<file path="src/rtl/imem_pkg.sv">
// Shared types and constants for the instruction-fetch controller.
// No logic; pure declarations plus a small address-check helper.
// Not applicable: no flow control lives here.
package imem_pkg;

  localparam int unsigned INSTR_W = 32;
  localparam int unsigned BYTE_W  = 8;
  localparam int unsigned PC_STEP = 4;

  typedef enum logic [1:0] {
    IDLE  = 2'd0,
    LOAD  = 2'd1,
    FETCH = 2'd2,
    FAULT = 2'd3
  } fetch_state_t;

  // One fetched instruction together with the address it came from.
  typedef struct packed {
    logic [INSTR_W-1:0] instr;
    logic [31:0]        pc;
  } fetch_entry_t;

  // A fetch address is illegal if it is not word aligned or runs past the last word.
  function automatic logic fetch_addr_bad(input logic [31:0] addr, input logic [31:0] last_addr);
    return (addr[1:0] != 2'b00) || (addr > last_addr);
  endfunction

endpackage

</file>
<file path="src/rtl/imem_skid_buf.sv">
// One-entry {instr, pc} holding register absorbing the memory read latency.
// Latency: a loaded entry is visible on dout the cycle after load.
// Backpressure: owner decides load/pop; flush wins over load, load wins over pop.
module imem_skid_buf
  import imem_pkg::*;
(
  input  logic         clk,
  input  logic         rst_n,
  input  logic         flush,
  input  logic         load,
  input  logic         pop,
  input  fetch_entry_t din,
  output logic         full,
  output fetch_entry_t dout
);

  // Occupancy and payload; a load while full simply replaces the entry.
  always_ff @(posedge clk or negedge rst_n) begin
    if (!rst_n) begin
      full <= 1'b0;
      dout <= '0;
    end else if (flush) begin
      full <= 1'b0;
    end else if (load) begin
      full <= 1'b1;
      dout <= din;
    end else if (pop) begin
      full <= 1'b0;
    end
  end

endmodule

</file>
<file path="src/rtl/imem_fetch_ctrl.sv">
// Fetch sequencer for a sync-read instruction memory plus byte-wide boot-loader port.
// Latency: first instruction 2 cycles after start, then 1/cycle; redirect target valid next cycle.
// Backpressure: at most 2 outstanding (1 in flight + 1 skid); while stalled with both full the in-flight word is re-read.
module imem_fetch_ctrl
  import imem_pkg::*;
#(
  parameter int unsigned MEM_SIZE = 256,
  parameter logic [31:0] RESET_PC = 32'h0000_0000
) (
  input  logic               clk,
  input  logic               rst_n,
  input  logic               start,
  input  logic               halt,
  input  logic               ld_valid,
  input  logic [31:0]        ld_addr,
  input  logic [BYTE_W-1:0]  ld_data,
  output logic               ld_ready,
  input  logic               ld_done,
  output logic [31:0]        mem_addr,
  output logic               mem_we,
  output logic [BYTE_W-1:0]  mem_wdata,
  input  logic [INSTR_W-1:0] mem_rdata,
  input  logic               redirect_valid,
  input  logic [31:0]        redirect_pc,
  output logic               instr_valid,
  input  logic               instr_ready,
  output logic [INSTR_W-1:0] instr,
  output logic [31:0]        instr_pc,
  output logic               fault
);

  localparam logic [31:0] LAST_ADDR = 32'(MEM_SIZE - PC_STEP);
  localparam logic [31:0] MAX_BYTE  = 32'(MEM_SIZE - 1);

  fetch_state_t state, state_nx;
  logic [31:0]  pc, pc_nx;
  logic         infl, infl_nx;
  logic [31:0]  infl_pc;
  logic         skid_flush, skid_load, skid_pop, skid_full;
  fetch_entry_t skid_din, skid_dout, cand;
  logic         cand_vld, xfer, can_issue;

  // pc always points one word past the in-flight fetch, so its address is implied.
  assign infl_pc  = pc - 32'(PC_STEP);
  assign skid_din = {mem_rdata, infl_pc};
  assign fault    = (state == FAULT);

  imem_skid_buf u_skid (
    .clk   (clk),
    .rst_n (rst_n),
    .flush (skid_flush),
    .load  (skid_load),
    .pop   (skid_pop),
    .din   (skid_din),
    .full  (skid_full),
    .dout  (skid_dout)
  );

  // Controller state, fetch pointer and in-flight flag.
  always_ff @(posedge clk or negedge rst_n) begin
    if (!rst_n) begin
      state <= IDLE;
      pc    <= RESET_PC;
      infl  <= 1'b0;
    end else begin
      state <= state_nx;
      pc    <= pc_nx;
      infl  <= infl_nx;
    end
  end

  // Next state, memory port, loader handshake and decode-side outputs.
  always_comb begin
    state_nx    = state;
    pc_nx       = pc;
    infl_nx     = infl;
    mem_addr    = pc;
    mem_we      = 1'b0;
    mem_wdata   = '0;
    ld_ready    = 1'b0;
    instr_valid = 1'b0;
    instr       = '0;
    instr_pc    = '0;
    skid_flush  = 1'b0;
    skid_load   = 1'b0;
    skid_pop    = 1'b0;
    cand_vld    = skid_full | infl;
    cand        = skid_full ? skid_dout : skid_din;
    xfer        = 1'b0;
    can_issue   = 1'b0;

    case (state)
      IDLE: begin
        if (ld_valid)   state_nx = LOAD;
        else if (start) state_nx = FETCH;
      end

      LOAD: begin
        ld_ready = 1'b1;
        if (ld_valid) begin
          mem_addr  = ld_addr;
          mem_wdata = ld_data;
          mem_we    = (ld_addr <= MAX_BYTE);
        end
        if (ld_done) state_nx = IDLE;
      end

      FETCH: begin
        if (redirect_valid) begin
          // Whole stream is stale: drop everything and fetch the target right away.
          skid_flush = 1'b1;
          if (fetch_addr_bad(redirect_pc, LAST_ADDR)) begin
            state_nx = FAULT;
            infl_nx  = 1'b0;
          end else begin
            mem_addr = redirect_pc;
            infl_nx  = 1'b1;
            pc_nx    = redirect_pc + 32'(PC_STEP);
          end
        end else begin
          instr_valid = cand_vld;
          if (cand_vld) begin
            instr    = cand.instr;
            instr_pc = cand.pc;
          end
          xfer = cand_vld & instr_ready;

          if (halt) begin
            // Rewind to the oldest word decode has not taken yet.
            state_nx   = IDLE;
            infl_nx    = 1'b0;
            skid_flush = 1'b1;
            if (skid_full && !xfer)            pc_nx = skid_dout.pc;
            else if (infl && (skid_full || !xfer)) pc_nx = infl_pc;
            else                                pc_nx = pc;
          end else begin
            can_issue = !skid_full || xfer;
            if (skid_full) begin
              if (xfer) begin
                if (infl) skid_load = 1'b1;
                else      skid_pop  = 1'b1;
              end else if (infl) begin
                // Nowhere to park the arriving word: read the same address again.
                mem_addr = infl_pc;
              end
            end else if (infl && !xfer) begin
              skid_load = 1'b1;
            end

            if (can_issue) begin
              if (fetch_addr_bad(pc, LAST_ADDR)) begin
                state_nx   = FAULT;
                infl_nx    = 1'b0;
                skid_flush = 1'b1;
              end else begin
                mem_addr = pc;
                infl_nx  = 1'b1;
                pc_nx    = pc + 32'(PC_STEP);
              end
            end
          end
        end
      end

      FAULT: begin
        state_nx = FAULT;
      end

      default: state_nx = IDLE;
    endcase
  end

endmodule
</file>
<file path="config.mk">
export PLATFORM = asap7
export DESIGN_NAME = imem_fetch_ctrl
export DESIGN_NICKNAME = d
export VERILOG_FILES = /design/src/rtl/imem_pkg.sv /design/src/rtl/imem_skid_buf.sv /design/src/rtl/imem_fetch_ctrl.sv
export SDC_FILE = /design/constraint.sdc
export NUM_CORES = 1
export LEC_CHECK = 0
export ABC_CLOCK_PERIOD_IN_PS = 921
export BUFFER_PORTS_ARGS = -buffer_cell BUFx2_ASAP7_75t_R
export CORE_UTILIZATION = 60
export CORNER = WC
export CTS_BUF_LIST = BUFx2_ASAP7_75t_R BUFx4_ASAP7_75t_R BUFx8_ASAP7_75t_R
export CTS_CLUSTER_DIAMETER = 5
export DETAILED_ROUTE_END_ITERATION = 8
export GPL_ROUTABILITY_DRIVEN = 0
export GPL_TIMING_DRIVEN = 1
export PLACE_DENSITY = 0.91
export SLEW_MARGIN = 20
export SYNTH_ARGS = -nofsm -noshare
export SYNTH_HDL_FRONTEND = slang
export SYNTH_SLANG_ARGS = --single-unit
</file>
<file path="constraint.sdc">
# times in ps, capacitances in fF
create_clock -name clk -period 921 [get_ports clk]
set_clock_uncertainty 5 [all_clocks]
set_input_delay 46.05 -clock clk [delete_from_list [all_inputs] [get_ports clk]]
set_output_delay 46.05 -clock clk [all_outputs]
set_load 5 [all_outputs]
</file>
<file path="asap7_excerpts/config.mk">
# Excerpt of asap7/config.mk
# The design's config.mk overrides what is set with ?=.
export DONT_USE_CELLS          = *x1p*_ASAP7* *xp*_ASAP7*
export DONT_USE_CELLS          += SDF* ICG*
export PLACE_DENSITY ?= 0.60
export MIN_ROUTING_LAYER       ?= M2
export MIN_CLK_ROUTING_LAYER   ?= M4
export MAX_ROUTING_LAYER       ?= M7
</file>
<file path="asap7_excerpts/tech.lef">
# Excerpt of asap7/lef/asap7_tech_1x_201209.lef
LAYER M1
  TYPE ROUTING ;
  DIRECTION VERTICAL ;
  PITCH 0.036 ;
  WIDTH 0.018 ;
END M1
LAYER M2
  TYPE ROUTING ;
  DIRECTION HORIZONTAL ;
  WIDTH 0.018 ;
  PITCH 0.045 0.036 ;
END M2
LAYER M3
  TYPE ROUTING ;
  DIRECTION VERTICAL ;
  PITCH 0.036 ;
  WIDTH 0.018 ;
END M3
LAYER M4
  TYPE ROUTING ;
  DIRECTION HORIZONTAL ;
  PITCH 0.048 ;
  WIDTH 0.024 ;
END M4
LAYER M5
  TYPE ROUTING ;
  DIRECTION VERTICAL ;
  PITCH 0.048 ;
  WIDTH 0.024 ;
END M5
LAYER M6
  TYPE ROUTING ;
  DIRECTION HORIZONTAL ;
  PITCH 0.064 ;
  WIDTH 0.032 ;
END M6
LAYER M7
  TYPE ROUTING ;
  DIRECTION VERTICAL ;
  PITCH 0.064 ;
  WIDTH 0.032 ;
  TYPE ROUTING ;
  DIRECTION VERTICAL ;
END M7
# Excerpt of asap7/lef/asap7sc7p5t_28_R_1x_220121a.lef
SITE asap7sc7p5t
  CLASS CORE ;
  SIZE 0.054 BY 0.270 ;
END asap7sc7p5t
</file>
<file path="asap7_excerpts/setRC.tcl">
# Excerpt of asap7/setRC.tcl
# Resistance in kohm and capacitance in fF, per um of wire. Final timing uses extracted values instead.
set_layer_rc -layer M2 -resistance 4.62311E-02 -capacitance 1.84542E-01
set_layer_rc -layer M3 -resistance 3.63251E-02 -capacitance 1.53955E-01
set_layer_rc -layer M4 -resistance 2.03083E-02 -capacitance 1.89434E-01
set_layer_rc -layer M5 -resistance 1.93005E-02 -capacitance 1.71593E-01
set_layer_rc -layer M6 -resistance 1.18619E-02 -capacitance 1.76146E-01
set_layer_rc -layer M7 -resistance 1.25311E-02 -capacitance 1.47030E-01
set_wire_rc -signal -resistance 3.23151E-02 -capacitance 1.73323E-01
set_wire_rc -clock -resistance 5.13971E-02 -capacitance 1.44549E-01
</file>
<file path="asap7_excerpts/cells.lib">
/* An excerpt, not the whole library; the values are those that the flow read. It holds, for a
   selection of cell families, the type with the most total area after synthesis (run 1). It also
   covers part of the worst setup path after layout (run 1). Some of that path's arcs have their
   delay table, with only the index points near the path's slews and loads. Of an arc's conditions,
   only those that set its delay on the path are kept. The other tables are samples, cut to their
   first index points. Units and nominal conditions, the same in each file, are given once. Other
   cells, attributes and tables are omitted. */
/* asap7/lib/NLDM/asap7sc7p5t_AO_RVT_SS_nldm_211120.lib.gz */
library (asap7sc7p5t_AO_RVT_SS_nldm_211120) {
  delay_model : table_lookup;
  capacitive_load_unit (1,ff);
  leakage_power_unit : "1pW";
  time_unit : "1ps";
  voltage_unit : "1V";
  nom_temperature : 100;
  nom_voltage : 0.63;
  operating_conditions (PVT_0P63V_100C) {
    process : 1;
    temperature : 100;
    voltage : 0.63;
  }
  lu_table_template (delay_template_7x7_x1) {
    variable_1 : input_net_transition;
    variable_2 : total_output_net_capacitance;
  }
  cell (AO32x1_ASAP7_75t_R) {
    area : 0.11664;
    pin (Y) {
      direction : output;
      function : "(A1 * A2 * A3) + (B1 * B2)";
      timing () {
        related_pin : "A2";
        timing_sense : positive_unate;
        timing_type : combinational;
        when : "(A1 * A3 * B1 * !B2)";
        cell_fall (delay_template_7x7_x1) {
          index_1 ("20, 40");
          index_2 ("0.72, 1.44, 2.88");
          values ( \
            "45.7238, 50.9727, 59.6455", \
            "50.6026, 55.8392, 64.5135" \
          );
        }
      }
    }
    pin (A1) {
      direction : input;
      capacitance : 0.466978;
    }
    pin (A2) {
      direction : input;
      capacitance : 0.382854;
    }
    pin (A3) {
      direction : input;
      capacitance : 0.431154;
    }
    pin (B1) {
      direction : input;
      capacitance : 0.415392;
    }
    pin (B2) {
      direction : input;
      capacitance : 0.373094;
    }
  }
}
/* asap7/lib/NLDM/asap7sc7p5t_INVBUF_RVT_SS_nldm_220122.lib.gz */
library (asap7sc7p5t_INVBUF_RVT_SS_nldm_211120) {
  lu_table_template (delay_template_7x7_x1) {
    variable_1 : input_net_transition;
    variable_2 : total_output_net_capacitance;
  }
  cell (BUFx2_ASAP7_75t_R) {
    area : 0.0729;
    leakage_power () {
      value : 1885.9;
    }
    pin (Y) {
      direction : output;
      function : "A";
      timing () {
        related_pin : "A";
        timing_sense : positive_unate;
        timing_type : combinational;
        cell_fall (delay_template_7x7_x1) {
          index_1 ("5, 10, 20");
          index_2 ("2.88, 5.76, 11.52");
          values ( \
            "32.3373, 40.2369, 54.6986", \
            "33.9744, 41.8852, 56.3616", \
            "37.607, 45.5072, 60.0092" \
          );
        }
      }
    }
    pin (A) {
      direction : input;
      capacitance : 0.5065;
    }
  }
}
/* asap7/lib/NLDM/asap7sc7p5t_OA_RVT_SS_nldm_211120.lib.gz */
library (asap7sc7p5t_OA_RVT_SS_nldm_211120) {
  cell (OA211x2_ASAP7_75t_R) {
    area : 0.11664;
    leakage_power () {
      value : 2244.72;
    }
    pin (Y) {
      direction : output;
      function : "(A1 * B * C) + (A2 * B * C)";
    }
    pin (A1) {
      direction : input;
      capacitance : 0.452518;
    }
    pin (A2) {
      direction : input;
      capacitance : 0.481403;
    }
    pin (B) {
      direction : input;
      capacitance : 0.364942;
    }
    pin (C) {
      direction : input;
      capacitance : 0.375156;
    }
  }
}
/* asap7/lib/NLDM/asap7sc7p5t_SEQ_RVT_SS_nldm_220123.lib */
library (asap7sc7p5t_SEQ_RVT_SS_nldm_220123) {
  lu_table_template (delay_template_7x7) {
    variable_1 : input_net_transition;
    variable_2 : total_output_net_capacitance;
  }
  power_lut_template (passive_power_template_7x1) {
    variable_1 : input_transition_time;
  }
  cell (DFFASRHQNx1_ASAP7_75t_R) {
    area : 0.37908;
    leakage_power () {
      value : 4004.39;
    }
    pin (QN) {
      direction : output;
      function : "IQN";
      timing () {
        related_pin : "CLK";
        timing_sense : non_unate;
        timing_type : rising_edge;
        cell_rise (delay_template_7x7) {
          index_1 ("20, 40, 80, 160");
          index_2 ("5.76, 11.52, 23.04");
          values ( \
            "124.919, 163.711, 237.961", \
            "131.846, 170.7, 245.036", \
            "142.748, 181.592, 255.913", \
            "158.144, 196.988, 271.286" \
          );
        }
      }
    }
    pin (CLK) {
      direction : input;
      capacitance : 0.433982;
      internal_power () {
        when : "(!D * !RESETN * !SETN * !QN)";
        rise_power (passive_power_template_7x1) {
          index_1 ("5, 10");
          values ( \
            "0.212268, 0.210696" \
          );
        }
      }
    }
    pin (D) {
      direction : input;
      capacitance : 0.527811;
    }
    pin (RESETN) {
      direction : input;
      capacitance : 0.704025;
    }
    pin (SETN) {
      direction : input;
      capacitance : 1.02641;
    }
    ff (IQN,IQNN) {
      clear : "!SETN";
      clocked_on : "CLK";
      next_state : "!D";
      preset : "!RESETN";
    }
  }
}
/* asap7/lib/NLDM/asap7sc7p5t_SIMPLE_RVT_SS_nldm_211120.lib.gz */
library (asap7sc7p5t_SIMPLE_RVT_SS_nldm_211120) {
  lu_table_template (delay_template_7x7_x1) {
    variable_1 : input_net_transition;
    variable_2 : total_output_net_capacitance;
  }
  cell (AND2x2_ASAP7_75t_R) {
    area : 0.08748;
    pin (Y) {
      direction : output;
      function : "(A * B)";
      timing () {
        related_pin : "B";
        timing_sense : positive_unate;
        timing_type : combinational;
        cell_rise (delay_template_7x7_x1) {
          index_1 ("40, 80, 160, 320");
          index_2 ("11.52, 23.04, 46.08");
          values ( \
            "73.6516, 110.788, 184.788", \
            "83.3068, 120.4, 194.307", \
            "96.362, 133.583, 207.427", \
            "113.627, 150.68, 225.064" \
          );
        }
      }
    }
    pin (A) {
      direction : input;
      capacitance : 0.447496;
    }
    pin (B) {
      direction : input;
      capacitance : 0.490388;
    }
  }
  cell (NAND2x1_ASAP7_75t_R) {
    area : 0.08748;
    leakage_power () {
      value : 1019.9;
    }
    pin (Y) {
      direction : output;
      function : "(!A) + (!B)";
    }
    pin (A) {
      direction : input;
      capacitance : 0.924899;
    }
    pin (B) {
      direction : input;
      capacitance : 0.924444;
    }
  }
  cell (XNOR2x2_ASAP7_75t_R) {
    area : 0.16038;
    leakage_power () {
      value : 3279.96;
    }
    pin (Y) {
      direction : output;
      function : "(A * B) + (!A * !B)";
      timing () {
        related_pin : "B";
        timing_sense : negative_unate;
        timing_type : combinational;
        when : "!A";
        cell_fall (delay_template_7x7_x1) {
          index_1 ("20, 40, 80");
          index_2 ("1.44, 2.88, 5.76");
          values ( \
            "55.9515, 61.5495, 70.5937", \
            "61.3654, 66.9726, 76.0082", \
            "69.093, 74.6678, 83.7015" \
          );
        }
      }
    }
    pin (A) {
      direction : input;
      capacitance : 0.902191;
    }
    pin (B) {
      direction : input;
      capacitance : 0.858791;
    }
  }
}
</file>
**Cells and area after synthesis (run 1), for the excerpt's cell types**

Instances and area:

| cell type | count | area of all instances (sq um) |
|---|---|---|
| DFFASRHQNx1 | 100 | 37.908 |
| NAND2x1 | 126 | 11.022 |
| BUFx2 | 136 | 9.914 |
| OA211x2 | 79 | 9.215 |
| XNOR2x2 | 32 | 5.132 |
| AND2x2 | 33 | 2.887 |
| AO32x1 | 15 | 1.750 |
| types not in the excerpt (37) | 477 | 49.018 |
| all cells | 998 | 126.846 |

**Cell delays on the worst setup path of the routed design (run 1)**

Loads are pin plus wire capacitance. Wire resistance can move a delay away from a plain table lookup.

- Path type: flip-flop to output port
- Launch clock arrival: 102.1 ps

Arc by arc:

| cell type | arc | transitions | wire delay to the input (ps) | input slew (ps) | fanout | load (fF) | arc delay (ps) |
|---|---|---|---|---|---|---|---|
| DFFASRHQNx1 | CLK->QN | rise->rise | 0.0 | 51.6 | 14 | 10.23 | 164.4 |
| AND5x1 | A->Y | rise->rise | 1.8 | 169.5 | 11 | 9.01 | 139.6 |
| AND2x2 | B->Y | rise->rise | 1.5 | 148.7 | 14 | 11.73 | 94.7 |
| AND4x1 | B->Y | rise->rise | 1.3 | 96.4 | 2 | 2.12 | 72.1 |
| XNOR2x2 | B->Y | rise->fall | 0.2 | 44.5 | 3 | 2.50 | 66.3 |
| AO32x1 | A2->Y | fall->fall | 0.1 | 25.7 | 1 | 0.89 | 48.3 |
| AO21x1 | B->Y | fall->fall | 0.1 | 23.5 | 1 | 0.54 | 34.5 |
| BUFx2 | A->Y | fall->fall | 0.0 | 16.1 | 1 | 5.20 | 42.3 |

- Data arrival time: 769.7 ps
- Required time: 870.0 ps
- Path slack: 100.3 ps

==> results.sh, run 1 <==
export IMPL_fin_setup_tns_ps=0
export IMPL_m4_length_um=658
export IMPL_fin_util_pct=71.2
export IMPL_drc_errors=0
export IMPL_nFillCells=1013
export IMPL_setup_viol=0
export IMPL_yosysWarnings=1
export IMPL_ios=220
export IMPL_drt_iter0_drc=315
export IMPL_ys_seq_area_share_pct=29.9
export IMPL_clockRootBuffer="BUFx4"
export IMPL_fp_coreArea_sq_um=207
export IMPL_ant_nets=0
export IMPL_powerDensity_mw_per_mm2=4050
export IMPL_clk_latency_ps=103
export IMPL_timing_fmax_mhz=1220
export IMPL_initial_utilization_pct=61.3
export IMPL_hp_class="input port to flop"
export IMPL_dp_hpwl_um=2450
export IMPL_antennaDiodeCount=0
export IMPL_drive_gt1_share_pct=46.0
export IMPL_cts_tree="done"
export IMPL_avgViaCountPerCell=8.20
export IMPL_cp_arrival_ps=770
export IMPL_grt_util_all_layers_pct=14.6
export IMPL_grt_pass1_wl_um=5210
export IMPL_crit_fanout=14
export IMPL_synth_top_area_share_pct=29.9
export IMPL_crit_chain="AND5x1 -> AND2x2 -> AND4x1 -> XNOR2x2 -> AO32x1 -> AO21x1 -> BUFx2"
export IMPL_postCtsSetupBuffers=0
export IMPL_synth_area_leader_cell="DFFASRHQNx1"
export IMPL_end_kind="output pin"
export IMPL_fin_crit_sh_pct=89.1
export IMPL_worstSetupPathType="flop to output pin"
export IMPL_netlist_cell_type_count=44
export IMPL_pre_cts_ws_ps=231
export IMPL_synthArstFlopShare_pct=100
export IMPL_cp_start_kind="flop"
export IMPL_dr_wl_m3_um=1620
export IMPL_cts_buffers=9
export IMPL_top_layer="M6"
export IMPL_cts_sinks=100
export IMPL_ys_flop_type="DFFASRHQNx1"
export IMPL_yosys_top_cells_area="DFFASRHQNx1 (30%), NAND2x1 (8.7%), BUFx2 (7.8%)"
export IMPL_worst_slew_pin_slew_ps=264
export IMPL_routedWlPerCell_um=2.50
export IMPL_area_growth_pct=16.2
export IMPL_cpPeakStageDelay_ps=164
export IMPL_power_leakage_nw=1690
export IMPL_required_ps=870
export IMPL_clkTransAtPathRegs_ps=52
export IMPL_drv_cap=0
export IMPL_status="finished clean"
export IMPL_fin_crit_ps=821
export IMPL_dieArea_sq_um=274
export IMPL_finalMaxSlewViolations=0
export IMPL_rows=53
export IMPL_gr_total_overflow=0
export IMPL_avgSynthCellArea_sq_um=0.127
export IMPL_grt_max_degree=89
export IMPL_htreeDepth=3
export IMPL_m2_length_um=1020
export IMPL_die_x_um=16.5
export IMPL_vdd_drop_max_uv=1930
export IMPL_slew_headroom_pct=17.5
export IMPL_die_h_um=16.5
export IMPL_syn_instance_count=998
export IMPL_grt_setup_unrepaired="false"
export IMPL_wl_um=3420
export IMPL_report_final_hold_viol_count=0
export IMPL_clock_path_buffers=2
export IMPL_first_pass_iters=6
export IMPL_crit_slowest_cell="DFFASRHQNx1"
export IMPL_setup_ws_ps=100
export IMPL_port_buffers=219
export IMPL_final_net_count=1371
export IMPL_syn_area_sq_um=127
export IMPL_ys_ff_latch=100
export IMPL_num_vias=11200
export IMPL_grt_pass1_vias=10000
[state kept, by name, summed over array words and instances (netlist names)]
signal and count:
u_skid.dout 64, pc 32, state 2, infl 1
u_skid.full 1
[through the flow]
step,area (sq um),cells,hold slack (ps),power (mW)
final,147,1370,7.06,0.597
after global routing,147,1370,3.48,0.613
after CTS,147,1368,6.01,0.589
after detailed placement,139,1280,67.6,0.528
after global placement,139,1280,67.3,0.524
after floorplan,131,1097,12.8,0.477
[metal layers]
metal / vias to the layer above / global-route usage (%)
M1: 3947 / -
M2: 5889 / 32.8
M3: 1221 / 28.5
M4: 168 / 6.75
M5: 4 / 3.54
M6: 0 / 0
M7: - / 0
[final cells by class]
class / count / area, sq um / area share [%]
clock buffers: 9 / 0.919 / 0.623
clock inverters: 7 / 1.41 / 0.959
inverters: 58 / 2.58 / 1.75
multi-input cells: 682 / 74.0 / 50.2
flip-flops and latches: 100 / 37.9 / 25.7
well taps: 106 / 3.09 / 2.10
tie cells: 100 / 4.37 / 2.97
repair buffers: 308 / 23.1 / 15.7
[where the power goes]
group / total, mW / switching (mW) / internal (mW)
Combinational: 0.335 / 0.186 / 0.148
Sequential: 0.202 / 0.0559 / 0.146
Clock: 0.0596 / 0.0408 / 0.0188
[worst max-delay path: cells and delay by family (launching register included)]
| kind | cells | cell delay (ps) |
|---|---|---|
| and+or+nand+nor | 3 | 306 |
| DFF | 1 | 164 |
| AOI/OAI and AO/OA | 2 | 83 |
| xor gates and xnor gates | 1 | 66 |
| buffers and inverters | 1 | 42 |
[final timing paths]
path                                       from         endpoint  slack [ps]  cells past startpoint
worst max-delay path                      pc[2]     mem_addr[26]         100                      7
worst min-delay path            redirect_pc[17]           pc[17]           7                      4
worst max register to register            pc[8]  u_skid.dout[35]         188                      9
worst min register to register  u_skid.dout[31]  u_skid.dout[31]          83                      1
max in group asynchronous                 rst_n  u_skid.dout[25]         815                      3
min in group asynchronous                 rst_n  u_skid.dout[42]          16                      3
[cells in the mapped netlist (all sizes together) (8+ instances only)]
library cell and number:
AND2 33, AND3 40, AND4 28, AND5 11, AO21 49, AO221 10
AO222 20, AO32 15, AOI21 33, BUF 157, DFFASRHQN 100, INV 58
NAND2 126, NOR2 29, OA21 57, OA211 79, OAI21 9, OAI22 10
OR2 15, OR3 27, OR4 17, XNOR2 32, XOR2 8
[layout by cell type (no fill, tap or decap), drive strengths merged, types with 6 or more instances in the layout]
cell type,n
BUF,317
OR3,27
XNOR2,32
OAI22,10
XOR2,8
AO32,15
INV,62
OR2,15
AND2,33
OR4,17
AO221,10
AOI22,6
OR5,6
DFFASRHQN,100
OAI21,9
OA21,57
AND4,28
AO21,49
TIEHI,100
AND5,11
NAND2,126
AOI21,33
AND3,40
NOR2,29
AO222,20
OA211,79
[timing repair]
| action | in CTS | in global routing |
|---|---|---|
| hold buffers | 72 | 0 |
| endpoints found under the hold margin | 66 | 0 |
| resized for setup | 0 | 0 |
[cell families (layout without fill, tap and decap cells)]
group | count (synthesis) | count (layout) | share of synthesized area [%]
flops | 100 | 100 | 29.9
buf+inv | 215 | 382 | 11.7
xor+xnor | 40 | 40 | 5.06
compound gates | 304 | 304 | 28.6
fa+ha+maj | 1 | 1 | 0.103
simple gates | 337 | 337 | 24.6
other cells | 1 | 100 | 0.0345
Power figures use the tool's default switching activity.
==> inputs of run 2 (changes only) <==
--- a/config.mk
+++ b/config.mk
@@ -14,8 +14,10 @@
 export DETAILED_ROUTE_END_ITERATION = 8
 export GPL_ROUTABILITY_DRIVEN = 0
 export GPL_TIMING_DRIVEN = 1
-export PLACE_DENSITY = 0.91
+export PLACE_DENSITY = 0.9
 export SLEW_MARGIN = 20
 export SYNTH_ARGS = -nofsm -noshare
 export SYNTH_HDL_FRONTEND = slang
+export SYNTH_HIERARCHICAL = 1
+export SYNTH_MINIMUM_KEEP_SIZE = 0
 export SYNTH_SLANG_ARGS = --single-unit
==> run 2 against run 1 <==
  * Setup slack improved by 35 ps
  * Clock-buffer cell count increased by 3
  * Register-to-register slack improved by 2 ps
  * Sequential share of layout area decreased by 1.1 points
  * Hold slack gained 2.7 ps
  * First-iteration DRC count rose by 30%
  * Sequential power fell by 11%
  * Non-clock buffer count down 30
  * Combinational power up 11%
  * Synthesized cell count grew 7.8%
  * Via count up 9.5%
==> results.sh, run 2 <==
export IMPL_htreeDepth=3
export IMPL_drv_cap=0
export IMPL_clk_latency_ps=100
export IMPL_area_growth_pct=15.4
export IMPL_final_common_cell="BUFx2"
export IMPL_avgSynthCellArea_sq_um=0.124
export IMPL_netlist_cell_type_count=50
export IMPL_worst_slew_pin_slew_ps=240
export IMPL_initial_utilization_pct=61.7
export IMPL_worstReg2RegEnd="u_skid/dout[50]"
export IMPL_clkTransAtPathRegs_ps=46
export IMPL_ys_ff_latch=100
export IMPL_final_area_sq_um=154
export IMPL_crit_chain="AND5x2 -> AND3x1 -> AND4x1 -> XNOR2x2 -> AO32x1 -> AO21x1 -> BUFx2"
export IMPL_drive_gt1_share_pct=47.6
export IMPL_post_cts_resized=0
export IMPL_layout_common_cells="BUFx2 (266), AND2x2 (152), INVx1 (117)"
export IMPL_avgViaCountPerCell=8.32
export IMPL_drc_errors=0
export IMPL_fin_crit_sh_pct=85.3
export IMPL_cpPeakStageDelay_ps=183
export IMPL_wl_um=3780
export IMPL_startpoint="pc[2]"
export IMPL_finalMaxSlewViolations=0
export IMPL_clock_path_buffers=2
export IMPL_powerDensity_mw_per_mm2=3980
export IMPL_timing_fmax_mhz=1270
export IMPL_ys_flop_type="DFFASRHQNx1"
export IMPL_antennaDiodeCount=0
export IMPL_grt_util_all_layers_pct=15.5
export IMPL_cp_arrival_ps=735
export IMPL_dpl_cell_area_sq_um=148
export IMPL_r2r_start="pc[8]"
export IMPL_syn_instance_count=1076
export IMPL_vdd_drop_max_uv=1730
export IMPL_status="finished clean"
export IMPL_power_leakage_nw=1870
export IMPL_die_h_um=16.9
export IMPL_largest_register="u_skid/dout"
export IMPL_rows=54
export IMPL_gr_total_overflow=0
export IMPL_r2r_worst_path_cells=9
export IMPL_crit_slowest_cell="DFFASRHQNx1"
export IMPL_crit_family="simple AND/OR/NAND/NOR gates"
export IMPL_end_kind="output pin"
export IMPL_cts_sinks=100
export IMPL_yosysMostFrequentCell="AND2x2"
export IMPL_grt_pass1_wl_um=5670
export IMPL_fin_setup_tns_ps=0
export IMPL_ys_seq_area_share_pct=28.4
export IMPL_timing_reg2reg_setup_slack_ps=189
export IMPL_crit_fanout=16
export IMPL_clockRootBuffer="BUFx4"
export IMPL_slew_headroom_pct=24.8
export IMPL_ys_top_cells_by_count="AND2x2 (152), INVx1 (120), DFFASRHQNx1 (100)"
export IMPL_cp_start_kind="flop"
export IMPL_cp_num_buf_inv=1
export IMPL_synthArstFlopShare_pct=100
export IMPL_report_final_hold_viol_count=0
export IMPL_largest_reg_flops=64
export IMPL_nFillCells=1070
export IMPL_ios=220
export IMPL_grt_max_degree=78
export IMPL_top_regs="u_skid/dout x64, pc x32, state x2"
export IMPL_fp_coreArea_sq_um=217
export IMPL_grt_pass1_vias=10900
export IMPL_num_vias=12300
export IMPL_required_ps=870
export IMPL_ant_nets=0
export IMPL_cts_buffers=9
export IMPL_syn_area_sq_um=134
export IMPL_yosys_top_cells_area="DFFASRHQNx1 (28%), AND2x2 (10%), AND3x1 (6.4%)"
export IMPL_worstSetupEndpoint="mem_addr[25]"
export IMPL_worstSetupPathType="flop to output pin"
export IMPL_dieArea_sq_um=286
export IMPL_grt_setup_unrepaired="false"
export IMPL_dp_hpwl_um=2700
export IMPL_yosysWarnings=33
export IMPL_first_pass_iters=5
export IMPL_synth_top_area_share_pct=28.4
export IMPL_synth_area_leader_cell="DFFASRHQNx1"
export IMPL_fin_crit_ps=786
export IMPL_cts_hold_buf=36
export IMPL_port_buffers=219
export IMPL_drt_iter0_drc=411
export IMPL_cp_depth=7
export IMPL_final_net_count=1478
export IMPL_hp_class="input port to flop"
export IMPL_setup_viol=0
export IMPL_die_x_um=16.9
export IMPL_cts_tree="done"
export IMPL_postCtsSetupBuffers=0
export IMPL_routedWlPerCell_um=2.56
## run 2: tightest hold or removal path, delay by kind of cell
| family | cells | cell delay [ps] |
|---|---|---|
| buffers and inverters | 2 | 53 |
| AOI/OAI and AO/OA | 1 | 42 |
## run 2: logic make-up after synthesis
| logic type | count (synthesis) | share of synthesized area, % |
|---|---|---|
| AOI/OAI and AO/OA | 309 | 26.3 |
| xor gates and xnor gates | 44 | 5.31 |
| buffers and inverters | 219 | 11.7 |
| DFF | 100 | 28.4 |
| other | 2 | 0.0655 |
| and+or+nand+nor | 402 | 28.3 |
## run 2: per-stage QoR
stage / power [mW] / utilization, % / hold slack, ps / instances / setup WS [ps]
2_1_floorplan: 0.488 / - / 12.8 / 1174 / 392
3_3_place_gp: 0.535 / 68.4 / 66.6 / 1419 / 223
3_5_place_dp: 0.539 / 68.4 / 67.1 / 1419 / 214
4_1_cts: 0.600 / 70.4 / 1.87 / 1471 / 125
5_1_grt: 0.628 / 71.2 / 4.57 / 1479 / 123
6_report: 0.613 / 71.2 / 9.72 / 1479 / 135
## run 2: area by class of cell
class                           count  area [sq um]  share of cell area, %
Sequential cell                   100          37.9                   24.6
Tie cell                          100          4.37                   2.84
Inverter                          122          5.50                   3.57
Timing Repair Buffer              278          21.4                   13.9
Tap cell                          108          3.15                   2.04
Clock inverter                      4         0.379                  0.246
Clock buffer                       12          1.44                  0.936
Multi-Input combinational cell    755          79.9                   51.9
## run 2: how the worst min path moves through the flow
stage	cells past startpoint	endpoint	start
2_1_floorplan	0	infl	rst_n
3_3_place_gp	1	u_skid/dout[5]	rst_n
3_5_place_dp	1	u_skid/dout[5]	rst_n
4_1_cts	3	pc[2]	redirect_pc[2]
5_1_grt	3	state[1]	halt
6_report	3	state[1]	halt
## run 2: power by group
part / internal, mW / switching [mW]
Clock: 0.0244 / 0.0361
Sequential: 0.136 / 0.0434
Combinational: 0.169 / 0.202
Total: 0.330 / 0.282
## run 2: routing by layer
layer | vias up | track usage, % | routed length [um]
M6 | 0 | 0 | 16
M4 | 193 | 5.33 | 698
M3 | 1432 | 31.2 | 1830
M7 | - | 0 | 0
M1 | 4293 | - | -
M2 | 6364 | 34.9 | 1090
M5 | 16 | 4.17 | 152
==> inputs of run 3 (changes only) <==
--- a/config.mk
+++ b/config.mk
@@ -6,7 +6,7 @@
 export NUM_CORES = 1
 export LEC_CHECK = 0
 export ABC_CLOCK_PERIOD_IN_PS = 921
-export BUFFER_PORTS_ARGS = -buffer_cell BUFx2_ASAP7_75t_R
+export BUFFER_PORTS_ARGS = -buffer_cell BUFx3_ASAP7_75t_R
 export CORE_UTILIZATION = 60
 export CORNER = WC
 export CTS_BUF_LIST = BUFx2_ASAP7_75t_R BUFx4_ASAP7_75t_R BUFx8_ASAP7_75t_R
==> run 3 against run 2 <==
  * Sequential share of layout area shrank 0.54 points
  * Die area is the same
  * Wire length shrank 0.40%
  * Total power grew 2.0%
  * Sequential cell count is the same
  * Fmax grew 0.86%
  * Clock-buffer cell count shrank 3
  * Non-clock buffer count grew 3
  * First-iteration DRC count grew 24%
  * Clock power shrank 1%
  * Largest cell class unchanged
==> results.sh, run 3 (synthesis gave the netlist of run 2 again) <==
export IMPL_grt_setup_unrepaired="false"
export IMPL_fin_setup_tns_ps=0
export IMPL_fp_coreArea_sq_um=217
export IMPL_intPower_mw=0.336
export IMPL_num_vias=12300
export IMPL_ant_nets=0
export IMPL_timing_fmax_mhz=1280
export IMPL_gr_total_overflow=0
export IMPL_die_h_um=16.9
export IMPL_fin_crit_ps=779
export IMPL_finalMaxSlewViolations=0
export IMPL_antennaDiodeCount=0
export IMPL_slew_headroom_pct=25.4
export IMPL_crit_slowest_cell="DFFASRHQNx1"
export IMPL_cts_sinks=100
export IMPL_cp_start_kind="flop"
export IMPL_clock_path_buffers=2
export IMPL_fin_total_pwr_mw=0.626
export IMPL_clockPowerShare_pct=9.5
export IMPL_seqPwrFrac_pct=28.3
export IMPL_status="finished clean"
export IMPL_drive_gt1_share_pct=47.7
export IMPL_rows=54
export IMPL_end_kind="output pin"
export IMPL_wl_um=3760
export IMPL_drv_cap=0
export IMPL_grt_pass1_wl_um=5680
export IMPL_crit_fanout=27
export IMPL_grt_max_degree=66
export IMPL_cpMostUsedCell="INVx3"
export IMPL_clkTransAtPathRegs_ps=54
export IMPL_area_growth_pct=18.0
export IMPL_top_regs="u_skid/dout x64, pc x32, state x2"
export IMPL_worst_slew_pin_slew_ps=239
export IMPL_fin_crit_sh_pct=84.6
export IMPL_cp_arrival_ps=728
export IMPL_drt_iter0_drc=511
export IMPL_first_pass_iters=5
export IMPL_powerDensity_mw_per_mm2=3970
export IMPL_r2r_worst_path_cells=8
export IMPL_hp_class="input port to flop"
export IMPL_vdd_drop_max_uv=1930
export IMPL_grt_pass1_vias=11000
export IMPL_clk_latency_ps=103
export IMPL_cpPeakStageDelay_ps=118
export IMPL_htreeDepth=3
export IMPL_cts_tree="done"
export IMPL_required_ps=870
export IMPL_switchingPower_mw=0.287
export IMPL_grt_util_all_layers_pct=15.4
export IMPL_worstSetupPathType="flop to output pin"
export IMPL_port_buffers=219
export IMPL_final_net_count=1481
export IMPL_routedWlPerCell_um=2.54
export IMPL_setup_viol=0
export IMPL_dp_hpwl_um=2700
export IMPL_initial_utilization_pct=61.7
export IMPL_clockRootBuffer="BUFx4"
export IMPL_post_cts_resized=0
export IMPL_die_x_um=16.9
export IMPL_crit_chain="INVx3 -> INVx3 -> OR4x1 -> AND2x2 -> AO21x2 -> AO222x2 -> BUFx3"
export IMPL_ios=220
export IMPL_layout_common_cells="BUFx3 (223), AND2x2 (152), INVx1 (117)"
export IMPL_power_leakage_nw=2040
export IMPL_final_common_cell="BUFx3"
export IMPL_largest_register="u_skid/dout"
export IMPL_drc_errors=0
export IMPL_avgViaCountPerCell=8.28
export IMPL_report_final_hold_viol_count=0
export IMPL_min_path_cells=4
export IMPL_dieArea_sq_um=286
export IMPL_combPwrFrac_pct=62.1
export IMPL_swShare_pct=45.9
export IMPL_largest_reg_flops=64
export IMPL_cts_buffers=9
[run 3: stage by stage]
stage	utilization, %	instance area [sq um]	setup slack, ps	std cells	hold WS, ps
after global routing	72.8	158	133	1482	0.818
after detailed placement	70.2	152	188	1422	82.3
after floorplan	-	138	392	1174	12.8
final	72.8	158	142	1482	4.58
after CTS	72.5	157	109	1478	3.34
after global placement	69.8	151	200	1418	80.5
[run 3: metal layers]
| metal | vias up | part of all wire, % | global-route usage [%] | routed length (um) |
|---|---|---|---|---|
| M7 | - | 0.053 | 0 | 2 |
| M6 | 2 | 0.11 | 0 | 4 |
| M5 | 8 | 3.9 | 3.86 | 145 |
| M4 | 210 | 20 | 6.06 | 759 |
| M3 | 1490 | 48 | 31.1 | 1800 |
| M2 | 6262 | 28 | 34.2 | 1060 |
| M1 | 4300 | - | - | - |
[run 3: path summary, 6_finish.rpt]
kind | start | end | slack [ps]
max in group asynchronous | rst_n | u_skid/dout[60] | 696
worst max-delay path | u_skid/full | mem_addr[24] | 142
worst max register to register | u_skid/full | pc[27] | 159
worst min-delay path | mem_rdata[31] | u_skid/dout[63] | 5
min in group asynchronous | rst_n | u_skid/dout[63] | 19
worst min register to register | u_skid/dout[60] | u_skid/dout[60] | 97
[run 3: power by group through the flow]
stage	sequential [mW]	combinational (mW)	clock, mW
final	0.177	0.389	0.0596
after global routing	0.179	0.401	0.0620
after CTS	0.176	0.383	0.0590
after detailed placement	0.178	0.379	0
after global placement	0.177	0.371	0
after floorplan	0.159	0.330	0
[run 3: area by class of cell]
class                   count  area (sq um)
multi-input cells         755          79.9
inverters                 122          5.50
well taps                 108          3.15
flip-flops and latches    100          37.9
repair buffers            281          24.8
tie cells                 100          4.37
clock buffers               9         0.919
clock inverters             7          1.04
fillers                  1101          58.9
[run 3: critical path, delay by kind of cell (launching register included)]
kind                   cells  cell delay (ps)
buffers and inverters      3              170
AO/OA/AOI/OAI              2              167
flip-flops                 1              118
AND/OR/NAND/NOR            2              156
[run 3: what timing repair did]
action	4_1_cts	5_1_grt
setup buffers	0	0
hold endpoints to repair	87	0
hold buffers	40	0
